### src/rtl/bin2bcd16_8421.sv
// bin2bcd16_8421: sequential binary to 4-digit 8421 BCD converter (double dabble).
//
// A start pulse in IDLE captures `bin` and runs BIN_W shift/add-3 steps over a
// 5-digit accumulator. The low four digits land on Y and a non-zero fifth digit
// raises ovf. Y/ovf only change on the edge that enters DONE, so no partial
// result is ever visible.
//
// Parameters:
//   BIN_W   binary operand width, 4..16
// Ports:
//   clk     clock, rising edge
//   rst_n   synchronous active-low reset
//   start   conversion request, honoured in IDLE only
//   bin     unsigned operand, captured when start is accepted
//   Y       BCD result, Y[15:12] thousands .. Y[3:0] units
//   ovf     captured operand was above 9999
//   busy    high while shifting
//   done    one-cycle pulse when Y/ovf are newly valid
//
// Build option: define BIN2BCD_SAT_EN to force Y to 16'h9999 on overflow
// (default: Y carries the value mod 10000).
module bin2bcd16_8421 #(
  parameter int unsigned BIN_W = 14
) (
  input  logic             clk,
  input  logic             rst_n,
  input  logic             start,
  input  logic [BIN_W-1:0] bin,
  output logic [15:0]      Y,
  output logic             ovf,
  output logic             busy,
  output logic             done
);

  typedef enum logic [1:0] {StIdle, StShift, StDone} state_e;

  state_e           state_q;
  logic [BIN_W-1:0] opnd_q;
  logic [19:0]      acc_q;
  logic [4:0]       cnt_q;

  logic [19:0]       acc_adj;
  logic [BIN_W+19:0] shifted;
  logic [19:0]       acc_shift;
  logic [BIN_W-1:0]  opnd_shift;
  logic              last_shift;
  logic              ovf_load;
  logic [15:0]       y_load;

  // Add-3 correction on every digit >= 5 before the shift.
  always_comb begin
    acc_adj = acc_q;
    for (int i = 0; i < 5; i++) begin
      if (acc_q[4*i +: 4] >= 4'd5) begin
        acc_adj[4*i +: 4] = acc_q[4*i +: 4] + 4'd3;
      end
    end
  end

  always_comb begin
    shifted    = {acc_adj, opnd_q} << 1;
    acc_shift  = shifted[BIN_W+19:BIN_W];
    opnd_shift = shifted[BIN_W-1:0];
    last_shift = (cnt_q == 5'(BIN_W - 1));
    // Result is taken from the post-shift accumulator so Y is valid on the
    // same edge that enters DONE.
    ovf_load   = (acc_shift[19:16] != 4'd0);
`ifdef BIN2BCD_SAT_EN
    y_load     = ovf_load ? 16'h9999 : acc_shift[15:0];
`else
    y_load     = acc_shift[15:0];
`endif
  end

  always_ff @(posedge clk) begin
    if (!rst_n) begin
      state_q <= StIdle;
      opnd_q  <= '0;
      acc_q   <= '0;
      cnt_q   <= '0;
      Y       <= 16'h0000;
      ovf     <= 1'b0;
      busy    <= 1'b0;
      done    <= 1'b0;
    end else begin
      unique case (state_q)
        StIdle: begin
          done <= 1'b0;
          if (start) begin
            opnd_q  <= bin;
            acc_q   <= '0;
            cnt_q   <= '0;
            busy    <= 1'b1;
            state_q <= StShift;
          end
        end
        StShift: begin
          acc_q  <= acc_shift;
          opnd_q <= opnd_shift;
          cnt_q  <= cnt_q + 5'd1;
          if (last_shift) begin
            Y       <= y_load;
            ovf     <= ovf_load;
            busy    <= 1'b0;
            done    <= 1'b1;
            state_q <= StDone;
          end
        end
        StDone: begin
          done    <= 1'b0;
          state_q <= StIdle;
        end
        default: begin
          busy    <= 1'b0;
          done    <= 1'b0;
          state_q <= StIdle;
        end
      endcase
    end
  end

endmodule

### config.mk
export PLATFORM = ihp-sg13g2
export DESIGN_NAME = bin2bcd16_8421
export DESIGN_NICKNAME = d
export VERILOG_FILES = /design/src/rtl/bin2bcd16_8421.sv
export SDC_FILE = /design/constraint.sdc
export NUM_CORES = 1
export LEC_CHECK = 0
export ABC_CLOCK_PERIOD_IN_PS = 2150
export BUFFER_PORTS_ARGS = -buffer_cell sg13g2_buf_1
export CORE_MARGIN = 20
export CORE_UTILIZATION = 55
export CTS_CLUSTER_SIZE = 8
export DETAILED_ROUTE_END_ITERATION = 6
export PLACE_DENSITY = 0.77
export SYNTH_ARGS = -nofsm -noshare
export SYNTH_HDL_FRONTEND = slang
export SYNTH_SLANG_ARGS = --single-unit
### constraint.sdc
create_clock -name clk -period 2.15 [get_ports clk]
set_input_delay 0.43 -clock clk [delete_from_list [all_inputs] [get_ports clk]]
set_output_delay 0.43 -clock clk [all_outputs]
set_load 0.01 [all_outputs]
Yosys cells after proc, flatten, opt, wreduce, memory -nomap -nowiden
Cells that the tools add are included.
- flip-flop bits (word level): 60
- input bits: 17
- output and inout port bits: 19
- word-level logic and storage cells: 50
- $add $sub $neg: 6
- order comparisons: 5
- equal/unequal tests: 5
- multiplexer cells: 17
- bitwise operators: 1
- reductions and logical operators: 8
- operators by type and width (kind ; count):
    $pmux 20 s2 ; 1
    $pmux 14 s2 ; 1
    $ge 4x3->1 const B ; 5
    $mux 20 ; 1
    $add 4x2->4 const B ; 4
    $mux 4 ; 4
    $mux 14 ; 1
    $pmux 5 s2 ; 1
    $reduce_and 2->1 ; 4
    $add 5x1->5 const B ; 1
    $eq 5x4->1 const B ; 1
    $mux 5 ; 1
    $mux 2 ; 2
    $ne 2x2->1 const B ; 2
    $pmux 2 s2 ; 1
    $reduce_bool 4->1 ; 1
    $add 3x2->3 const B ; 1
    $mux 3 ; 1
    $pmux 1 s3 ; 1
    $reduce_and 3->1 ; 1
    $eq 2x1->1 const B ; 1
    $eq 2x2->1 const B ; 1
    $logic_not 2->1 ; 1
    $mux 1 ; 2
    2 further kinds ; 2

Logic depth before layout (Yosys ltp)
Gate-level depths: netlist of run 1.
- word-level depth: 3
- mapped depth: 7
- gate-level depth less buffers: 4

Least setup slack after synthesis of run 1
Ideal clock, no wire load.
- path kind: register to register
- start: register state_q[1]
- end: register Y[10]
- setup time: 0.119 ns
- arrival time: 1.039 ns
- required time: 2.031 ns
- setup slack: 0.993 ns
- stages on the path, launching flop included: 7
- buffers on the path: 2
- clock period less this slack: 1.157 ns
- cell sequence: dfrbpq_1 nand2b_2 buf_8 nor4_2 buf_8 nand3_1 nor2b_1
- word-level cells in the longest chain between the ends: 2
- RTL lines (element ; line ; source):
    start: declaration ; 37 ; state_e state_q;
    start signal: assignment ; 77 ; state_q <= StIdle;
    start signal: assignment ; 94 ; state_q <= StShift;
    start signal: assignment ; 106 ; state_q <= StDone;
    $eq 2x1->1 ; 86 ; unique case (state_q)
    $reduce_and 2->1 (no line) ; n/a ;
    end signal: assignment ; 102 ; Y <= y_load;
    end: declaration ; 29 ; output logic [15:0] Y,
Every way passes these cells.
A chain may end at the register's enable or synchronous reset.

Worst setup path in the final report of run 1
- start: register state_q[1]
- end: register Y[7]
Same word-level chain as after synthesis.

==> flow_summary.json, run 1 <==
{
  "max_cap_viol_count": 0,
  "syn_area_per_cell_um2": 16.9,
  "path_cells": "nand2b_2 > nor4_2 > buf_1 > buf_2 > buf_1 > and3_1 > nor3_2",
  "dpl.cell_count": 428,
  "num_rows": 25,
  "grt_pass1_wl_um": 14800,
  "ys_warn_count": 1,
  "critPathLaunchType": "register",
  "slew_headroom": 0.864,
  "io_pins": 36,
  "root_buffer": "buf_4",
  "yosysTopAreaCell": "dfrbpq_1",
  "well_tap_count": 0,
  "peakVddDrop_v": 0.00250,
  "crit_arrival_ns": 1.74,
  "min_from": "bin[0]",
  "p_clk_frac": 0.344,
  "yosysMostFrequentCell": "dfrbpq_1",
  "syn_to_final_growth_pct": 18.9,
  "synth-seq-cells": 60,
  "internal_power_mw": 2.15,
  "cp-end-kind": "register",
  "syn_area_um2": 5570,
  "start_util": 0.587,
  "outcome": "complete, but fails checks",
  "wire_per_inst_um": 20.4,
  "wl_um": 9150,
  "syn_inst": 329,
  "drt-pass1-iter-count": 4,
  "rr_worst_depth": 7,
  "reg2reg_slack_ns": 0.61,
  "instances_no_fill": 449,
  "pwr_density_cell_nw_per_um2": 383,
  "synth-main-ff-cell": "dfrbpq_1",
  "grt_max_degree": 17,
  "crit_path_max_incr_delay_ns": 0.26,
  "die_y_um": 141,
  "avgViaCountPerCell": 5.52,
  "ys_top_cells_by_count": "dfrbpq_1, nor2_1, o21ai_1",
  "drive_above_1_share": 0.0535,
  "synth.top_cell.area_share": 0.528,
  "dieArea_um2": 19800,
  "cp-startpoint": "state_q[1]",
  "min_to": "opnd_q[0]",
  "hold_violations": 0,
  "tritoncts": "built",
  "routed-via-count": 2480,
  "hold_path_class": "in2reg",
  "diodes": 0,
  "max_clock_freq_ghz": 0.651,
  "cp_max_fo": 8,
  "fin_crit_ns": 1.54,
  "synth.distinct_cells": 27,
  "regToRegEndpoint": "Y[7]",
  "setup_viol": 0,
  "drv_fanout": 1,
  "whs_path_depth": 3,
  "drt_iter0_drc": 139,
  "postRouteAntennaNets": 0,
  "worstMarginPinSlew_ns": 0.340,
  "fin_crit_sh": 0.715,
  "fin_tns_setup_ns": 0,
  "drc": 0,
  "cts.repair.resized": 0,
  "p_leak_nw": 213,
  "detailed_place_hpwl_um": 6980,
  "slew_violations": 0,
  "ys_seq_area_frac": 0.528,
  "dpl_cell_area_um2": 6210,
  "seqPwrFrac": 0.613,
  "path_class": "reg2reg",
  "grt_pass1_vias": 2525,
  "violations": "max-fanout violations",
  "die_w_um": 141,
  "comb_power_share": 0.042,
  "crit_required_ns": 2.35,
  "grt_antenna_before_repair": 0,
  "track_usage": 0.0665,
  "h-tree-depth": 4,
  "switchingPower_mw": 0.385,
  "swShare": 0.152,
  "ctsHoldBuffers": 0,
  "clk_pin_slew_ns": 0.03,
  "nets": 464,
  "skew_ns": 0.00300,
  "synth_area_leaders": "dfrbpq_1, nor2_1, o21ai_1",
  "core_um2": 9480,
  "cp_common_cell": "buf_1",
  "rsz0062_at_grt": "no",
  "place.gp.congestion": 0.483,
  "post-cts-setup-buffers": 0,
  "grt.overflow.total": 0,
  "design_area_um2": 6620,
  "port-buffer-count": 35,
  "clock_sinks": 60,
  "clock_path_buffers": 2,
  "reg2reg_from": "state_q[1]",
  "numCtsBuffers": 17,
  "clk_latency_ns": 0.32,
  "cp_slowest_cell": "nor4_2"
}
per-layer routing:
| metal | part of all wire | wire [um] | global-route usage |
|---|---|---|---|
| Metal5 | 0.00087 | 8 | 0 |
| Metal2 | 0.55 | 5030 | 0.172 |
| Metal3 | 0.42 | 3890 | 0.103 |
| Metal4 | 0.025 | 229 | 0 |
layout by cell type, fill, tap and decap left out, drive strengths merged, types with 4 or more instances in the layout:
cell type,Yosys,layout
nor2b,9,9
nand3,4,4
nand2b,14,14
a21oi,20,20
nor2,51,51
buf,17,74
and3,5,5
tiehi,1,60
dfrbpq,60,60
and2,4,4
a21o,10,10
inv,11,15
o21ai,36,36
xor2,4,4
a22oi,5,5
nor3,27,27
mux2,17,17
nand2,24,24
worst max-delay path by stage:
stage               endpoint  slack, ns  cells past startpoint
floorplan              Y[10]       0.99                      6
global placement    acc_q[7]       0.65                      6
detailed placement  acc_q[3]       0.60                      6
CTS                     Y[7]       0.63                      7
global route            Y[7]       0.53                      7
finish                  Y[7]       0.61                      7
worst max-delay path: cells and delay by family (launching register included):
family                 cells  cell delay [ns]
buffers and inverters      3             0.51
and+or+nand+nor            4             0.67
DFF                        1             0.23
area by class of cell:
class	count	area [um2]
repair buffers	57	415
multi-input cells	240	2360
inverters	11	59.9
clock buffers	17	392
clock inverters	4	21.8
tie cells	60	435
fillers	445	2860
flip-flops and latches	60	2940
logic make-up (layout without fill, tap and decap cells):
kind of cell,count (synthesis),in the layout,share of synthesized area
compound gates,71,71,0.124
flops,60,60,0.528
mux,17,17,0.0554
xor+xnor,7,7,0.0183
simple gates,145,145,0.226
other cells,1,60,0.00130
buf+inv,28,89,0.0476
per-stage QoR:
stage	worst slack, ns	power, mW	hold slack (ns)	utilization
floorplan	0.993	1.65	0.284	-
global placement	0.653	1.67	0.297	0.655
detailed placement	0.603	1.67	0.303	0.655
CTS	0.630	2.55	0.271	0.698
global route	0.534	2.61	0.259	0.698
finish	0.613	2.53	0.286	0.698
power by group through the flow:
stage          clock network, mW  logic, mW  registers [mW]
6_report                   0.872      0.107            1.55
5_1_grt                    0.934      0.120            1.55
3_5_place_dp                   0      0.105            1.57
2_1_floorplan                  0     0.0827            1.56
4_1_cts                    0.891      0.106            1.55
3_3_place_gp                   0      0.103            1.57
sequential cells by signal (all words and copies together) (netlist names):
register and count:
opnd_q 14, state_q 2, done 1, busy 1
Y 16, cnt_q 5, acc_q 20, ovf 1
Note: power is estimated with default switching activity, not from simulation.
==> inputs of run 2 (changes only) <==
Settings changed: ABC_CLOCK_PERIOD_IN_PS 2150 to 1400, CORE_UTILIZATION 55 to 52, PLACE_DENSITY 0.77 to 0.76.
Clock period 2.15 ns to 1.4 ns, I/O delays scaled along.
==> run 2 against run 1 <==
Compared with the run above:
- the flow still finishes with violations (max-fanout violations)
- power up 54%
- first-iteration DRC count increased by 13%
- combinational power increased by 59%
- cell area up 1.2%
- worst hold slack worse by 0.14 ns
- clock power rose by 54%
- flip-flop and latch count unchanged
- worst setup slack got worse by 0.44 ns
- global-route usage hardly changed
- core utilization shrank 3.8 points
- critical path type unchanged
==> flow_summary.json, run 2 (synthesized netlist as in run 1, its figures left out) <==
{
  "core_um2": 10100,
  "regToRegEndpoint": "Y[11]",
  "well_tap_count": 0,
  "top_regs": "acc_q: 20 flops, Y: 16 flops, opnd_q: 14 flops",
  "track_usage": 0.0661,
  "violations": "max-fanout violations",
  "fin_crit_sh": 0.875,
  "multi_input_area_um2": 2360,
  "max_cap_viol_count": 0,
  "cp-end-kind": "register",
  "pwr_density_cell_nw_per_um2": 583,
  "rr_worst_depth": 6,
  "wire_per_inst_um": 20.4,
  "final_cell_mix": "dfrbpq_1, tiehi, buf_1",
  "cp-startpoint": "state_q[1]",
  "clk_latency_ns": 0.33,
  "h-tree-depth": 4,
  "grt_pass1_vias": 2564,
  "cts.repair.resized": 0,
  "hold_path_class": "in2reg",
  "drc": 0,
  "fin_hold_ws_ns": 0.149,
  "diodes": 0,
  "rsz0062_at_grt": "no",
  "grt.overflow.total": 0,
  "crit_path_end": "Y[11]",
  "max_clock_freq_ghz": 0.816,
  "ctsHoldBuffers": 0,
  "path_class": "reg2reg",
  "worstMarginPinSlew_ns": 0.294,
  "crit_arrival_ns": 1.43,
  "tritoncts": "built",
  "crit_path_max_incr_delay_ns": 0.22,
  "setup_viol": 0,
  "io_pins": 36,
  "detailed_place_hpwl_um": 6920,
  "largest_register": "acc_q",
  "clk_pin_slew_ns": 0.03,
  "fin_crit_ns": 1.22,
  "numCtsBuffers": 17,
  "design_area_um2": 6700,
  "drv_fanout": 1,
  "crit_required_ns": 1.60,
  "drt_iter0_drc": 157,
  "wl_um": 9230,
  "grt_antenna_before_repair": 0,
  "place.gp.congestion": 0.472,
  "regArea_um2": 2940,
  "dpl_cell_area_um2": 6280,
  "dr_wl_metal4_um": 183,
  "wl_metal3_um": 3980,
  "fin_tns_setup_ns": 0,
  "drive_above_1_share": 0.0662,
  "slew_headroom": 0.883,
  "routed-via-count": 2486,
  "path_cells": "nand2b_2 > nor4_2 > buf_8 > buf_1 > and3_1 > nor3_2",
  "skew_ns": 0.00676,
  "fillCellCount": 516,
  "syn_to_final_growth_pct": 20.3,
  "grt_pass1_wl_um": 15000,
  "nets": 468,
  "avgViaCountPerCell": 5.49,
  "reg2reg_slack_ns": 0.18,
  "hold_violations": 0,
  "cp_max_fo": 8,
  "p_total_mw": 3.90,
  "cp_slowest_cell": "dfrbpq_1",
  "start_util": 0.549,
  "root_buffer": "buf_4",
  "num_rows": 26,
  "grt_max_degree": 17,
  "clock_sinks": 60,
  "reg2reg_from": "state_q[1]",
  "postRouteAntennaNets": 0,
  "outcome": "complete, but fails checks",
  "slew_violations": 0,
  "wl_metal2_um": 5070,
  "dieArea_um2": 20600,
  "largest_register_ffs": 20,
  "die_w_um": 143,
  "die_y_um": 143,
  "clock_path_buffers": 2,
  "p_leak_nw": 246,
  "port-buffer-count": 35,
  "critPathLaunchType": "register",
  "drt-pass1-iter-count": 4,
  "post-cts-setup-buffers": 0,
  "peakVddDrop_v": 0.00665
}
run 2: worst min path at each step:
| stage | slack [ns] | cells after the start | end | start |
|---|---|---|---|---|
| floorplan | 0.28 | 2 | Y[0] | opnd_q[13] |
| detailed placement | 0.29 | 2 | acc_q[16] | acc_q[16] |
| CTS | 0.12 | 3 | opnd_q[0] | bin[0] |
| global route | 0.12 | 3 | opnd_q[0] | bin[0] |
| global placement | 0.29 | 2 | acc_q[16] | acc_q[16] |
| finish | 0.15 | 3 | opnd_q[0] | bin[0] |
run 2: per-stage QoR:
step	cells	worst slack [ns]	utilization
floorplan	388	0.243	-
global placement	432	0.138	0.619
detailed placement	432	0.162	0.619
CTS	453	0.147	0.660
global route	453	0.0848	0.660
finish	453	0.175	0.660
run 2: area by class of cell:
class,count,area share
Clock inverter,4,0.00325
Tie cell,60,0.0650
Clock buffer,17,0.0585
Inverter,11,0.00894
Multi-Input combinational cell,240,0.352
Timing Repair Buffer,61,0.0734
Sequential cell,60,0.439
run 2: where the power goes:
part / internal [mW] / total, mW / switching, mW
Combinational: 0.0686 / 0.170 / 0.102
Sequential: 2.37 / 2.39 / 0.0182
Clock: 0.867 / 1.34 / 0.477
run 2: metal layers:
layer | GRT usage | vias to the layer above | share of wire
Metal4 | 0 | 0 | 0.020
Metal5 | 0 | - | 0
Metal3 | 0.103 | 42 | 0.43
Metal1 | - | 1352 | -
Metal2 | 0.170 | 1092 | 0.55
run 2: critical path: cells and delay by family, from the launching register on:
family / cells / cell delay [ns]
buf+inv: 2 / 0.28
flops: 1 / 0.22
simple gates: 4 / 0.60
==> inputs of run 3 (changes only) <==
Settings changed: ABC_AREA set to 1, TNS_END_PERCENT set to 50.
==> run 3 against run 2 <==
Compared with the run above:
- the run still ends with max-fanout violations unresolved
- via count decreased by 2.7%
- combinational power is 7% higher
- cell count is 1.3% higher
- register-to-register slack barely moved
- clock skew about the same
- first-iteration DRC count fell by 45%
- synthesized cell count grew 0.30%
- critical path type unchanged
- sequential power about the same
- count of clock-buffer cells in the layout did not move
- non-clock buffer count is 1 higher
- clock power is essentially flat
==> flow_summary.json, run 3 <==
{
  "wl_metal2_um": 4910,
  "max_cap_viol_count": 0,
  "drt-pass1-iter-count": 4,
  "max_clock_freq_ghz": 0.819,
  "grt.overflow.total": 0,
  "worst-path-buf-inv": 4,
  "fin_crit_sh": 0.872,
  "outcome": "complete, but fails checks",
  "grt_antenna_before_repair": 0,
  "port-buffer-count": 35,
  "syn_area_per_cell_um2": 15.9,
  "well_tap_count": 0,
  "critPathLaunchType": "register",
  "fin_tns_setup_ns": 0,
  "fin_crit_ns": 1.22,
  "drv_fanout": 1,
  "slew_violations": 0,
  "pwr_density_cell_nw_per_um2": 616,
  "grt_max_degree": 17,
  "whs_path_depth": 3,
  "setup_viol": 0,
  "num_rows": 25,
  "start_util": 0.556,
  "hold_violations": 0,
  "layout_commonest_cell": "o21ai_1",
  "postRouteAntennaNets": 0,
  "violations": "max-fanout violations",
  "cp_slowest_cell": "dfrbpq_1",
  "switchingPower_mw": 0.623,
  "synth.top_cell.area_share": 0.560,
  "h-tree-depth": 4,
  "syn_inst": 330,
  "cp_max_fo": 8,
  "clk_pin_slew_ns": 0.03,
  "nets": 474,
  "ctsHoldBuffers": 0,
  "path_class": "reg2reg",
  "synth-seq-cells": 60,
  "drt_iter0_drc": 87,
  "dpl.cell_count": 438,
  "p_leak_nw": 221,
  "cp-end-kind": "register",
  "comb_power_share": 0.046,
  "seqPwrFrac": 0.610,
  "post-cts-setup-buffers": 0,
  "die_w_um": 140,
  "drc": 0,
  "die_y_um": 140,
  "rsz0062_at_grt": "no",
  "clk_latency_ns": 0.33,
  "swShare": 0.158,
  "drive_above_1_share": 0.0632,
  "p_total_mw": 3.93,
  "synth_area_leaders": "dfrbpq_1, o21ai_1, nand2_1",
  "diodes": 0,
  "instances_no_fill": 459,
  "top_regs": "acc_q: 20 flops, Y: 16 flops, opnd_q: 14 flops",
  "dr_wl_metal4_um": 228,
  "tritoncts": "built",
  "yosysTopAreaCell": "dfrbpq_1",
  "track_usage": 0.0639,
  "internal_power_mw": 3.31,
  "grt_pass1_vias": 2393,
  "cp_common_cell": "buf_1",
  "peakVddDrop_v": 0.00720,
  "hold_path_class": "in2reg",
  "cts.repair.resized": 0,
  "avgViaCountPerCell": 5.27,
  "cp.depth": 9,
  "ys_top_cells_by_count": "o21ai_1, dfrbpq_1, nand2_1",
  "worstMarginPinSlew_ns": 0.190,
  "ys_warn_count": 1,
  "numCtsBuffers": 17,
  "dieArea_um2": 19700,
  "critPathTopFamily": "buffers and inverters",
  "crit_required_ns": 1.60,
  "synth-main-ff-cell": "dfrbpq_1",
  "io_pins": 36,
  "synth.distinct_cells": 22,
  "ys_seq_area_frac": 0.560,
  "p_clk_frac": 0.343,
  "syn_to_final_growth_pct": 21.5,
  "clock_sinks": 60,
  "wire_per_inst_um": 18.8,
  "crit_path_max_incr_delay_ns": 0.24,
  "highest_layer": "Metal5",
  "grt_pass1_wl_um": 14100,
  "detailed_place_hpwl_um": 6810,
  "routed-via-count": 2419,
  "syn_area_um2": 5250,
  "core_um2": 9430,
  "final_cell_mix": "o21ai_1, dfrbpq_1, tiehi, buf_1, nand2_1",
  "rr_worst_depth": 9,
  "crit_arrival_ns": 1.42,
  "clock_path_buffers": 2,
  "skew_ns": 0.00646,
  "largest_register": "acc_q",
  "wl_um": 8650,
  "place.gp.congestion": 0.475,
  "largest_register_ffs": 20,
  "yosysMostFrequentCell": "o21ai_1",
  "wl_metal3_um": 3510,
  "slew_headroom": 0.924,
  "root_buffer": "buf_4",
  "fin_hold_ws_ns": 0.145,
  "path_cells": "inv_4 > nor2_2 > buf_1 > buf_1 > buf_1 > nor2_1 > a21oi_1 > nand2_1 > o21ai_1"
}
[run 3: cell type report]
cell class / instances / area [um2]
multi-input cells: 214 / 1860
tie cells: 60 / 435
clock buffers: 17 / 392
repair buffers: 62 / 474
flip-flops and latches: 60 / 2940
inverters: 42 / 254
clock inverters: 4 / 21.8
fillers: 478 / 3060
[run 3: path summary, 6_finish.rpt]
kind,startpoint,end,slack (ns)
max,state_q[0],opnd_q[10],0.18
min,bin[0],opnd_q[0],0.15
min reg2reg,Y[4],Y[4],0.28
max reg2reg,state_q[0],opnd_q[10],0.18
[run 3: cells by family (layout without fill, tap and decap cells)]
logic type / count (synthesis) / in the layout / synth area share
other cells: 1 / 60 / 0.00138
compound gates: 103 / 103 / 0.181
xor+xnor: 7 / 7 / 0.0194
flops: 60 / 60 / 0.560
simple gates: 103 / 103 / 0.151
mux: 1 / 1 / 0.00346
buf+inv: 55 / 125 / 0.0837
[run 3: worst reg2reg max path: stages (launching register included)]
cell	delay [ns]
dfrbpq_1	0.24
inv_4	0.05
nor2_2	0.05
buf_1	0.16
buf_1	0.18
buf_1	0.18
nor2_1	0.06
a21oi_1	0.07
nand2_1	0.07
o21ai_1	0.05
[run 3: power groups by stage]
stage	registers [mW]	clock network, mW	logic [mW]
after floorplan	2.42	0	0.145
after global placement	2.42	0	0.174
after detailed placement	2.42	0	0.177
after CTS	2.40	1.37	0.179
after global routing	2.40	1.44	0.212
final	2.40	1.35	0.182
[run 3: layer usage]
| metal | vias up | global-route usage |
|---|---|---|
| Metal1 | 1321 | - |
| Metal3 | 48 | 0.0981 |
| Metal5 | - | 0 |
| Metal2 | 1048 | 0.166 |
| Metal4 | 2 | 0 |
[run 3: stage by stage]
step	utilization	instance area, um2	setup slack, ns
after global routing	0.676	6380	0.0223
after floorplan	-	5680	0.398
after global placement	0.631	5950	0.206
final	0.676	6380	0.179
after CTS	0.676	6380	0.153
after detailed placement	0.632	5960	0.173
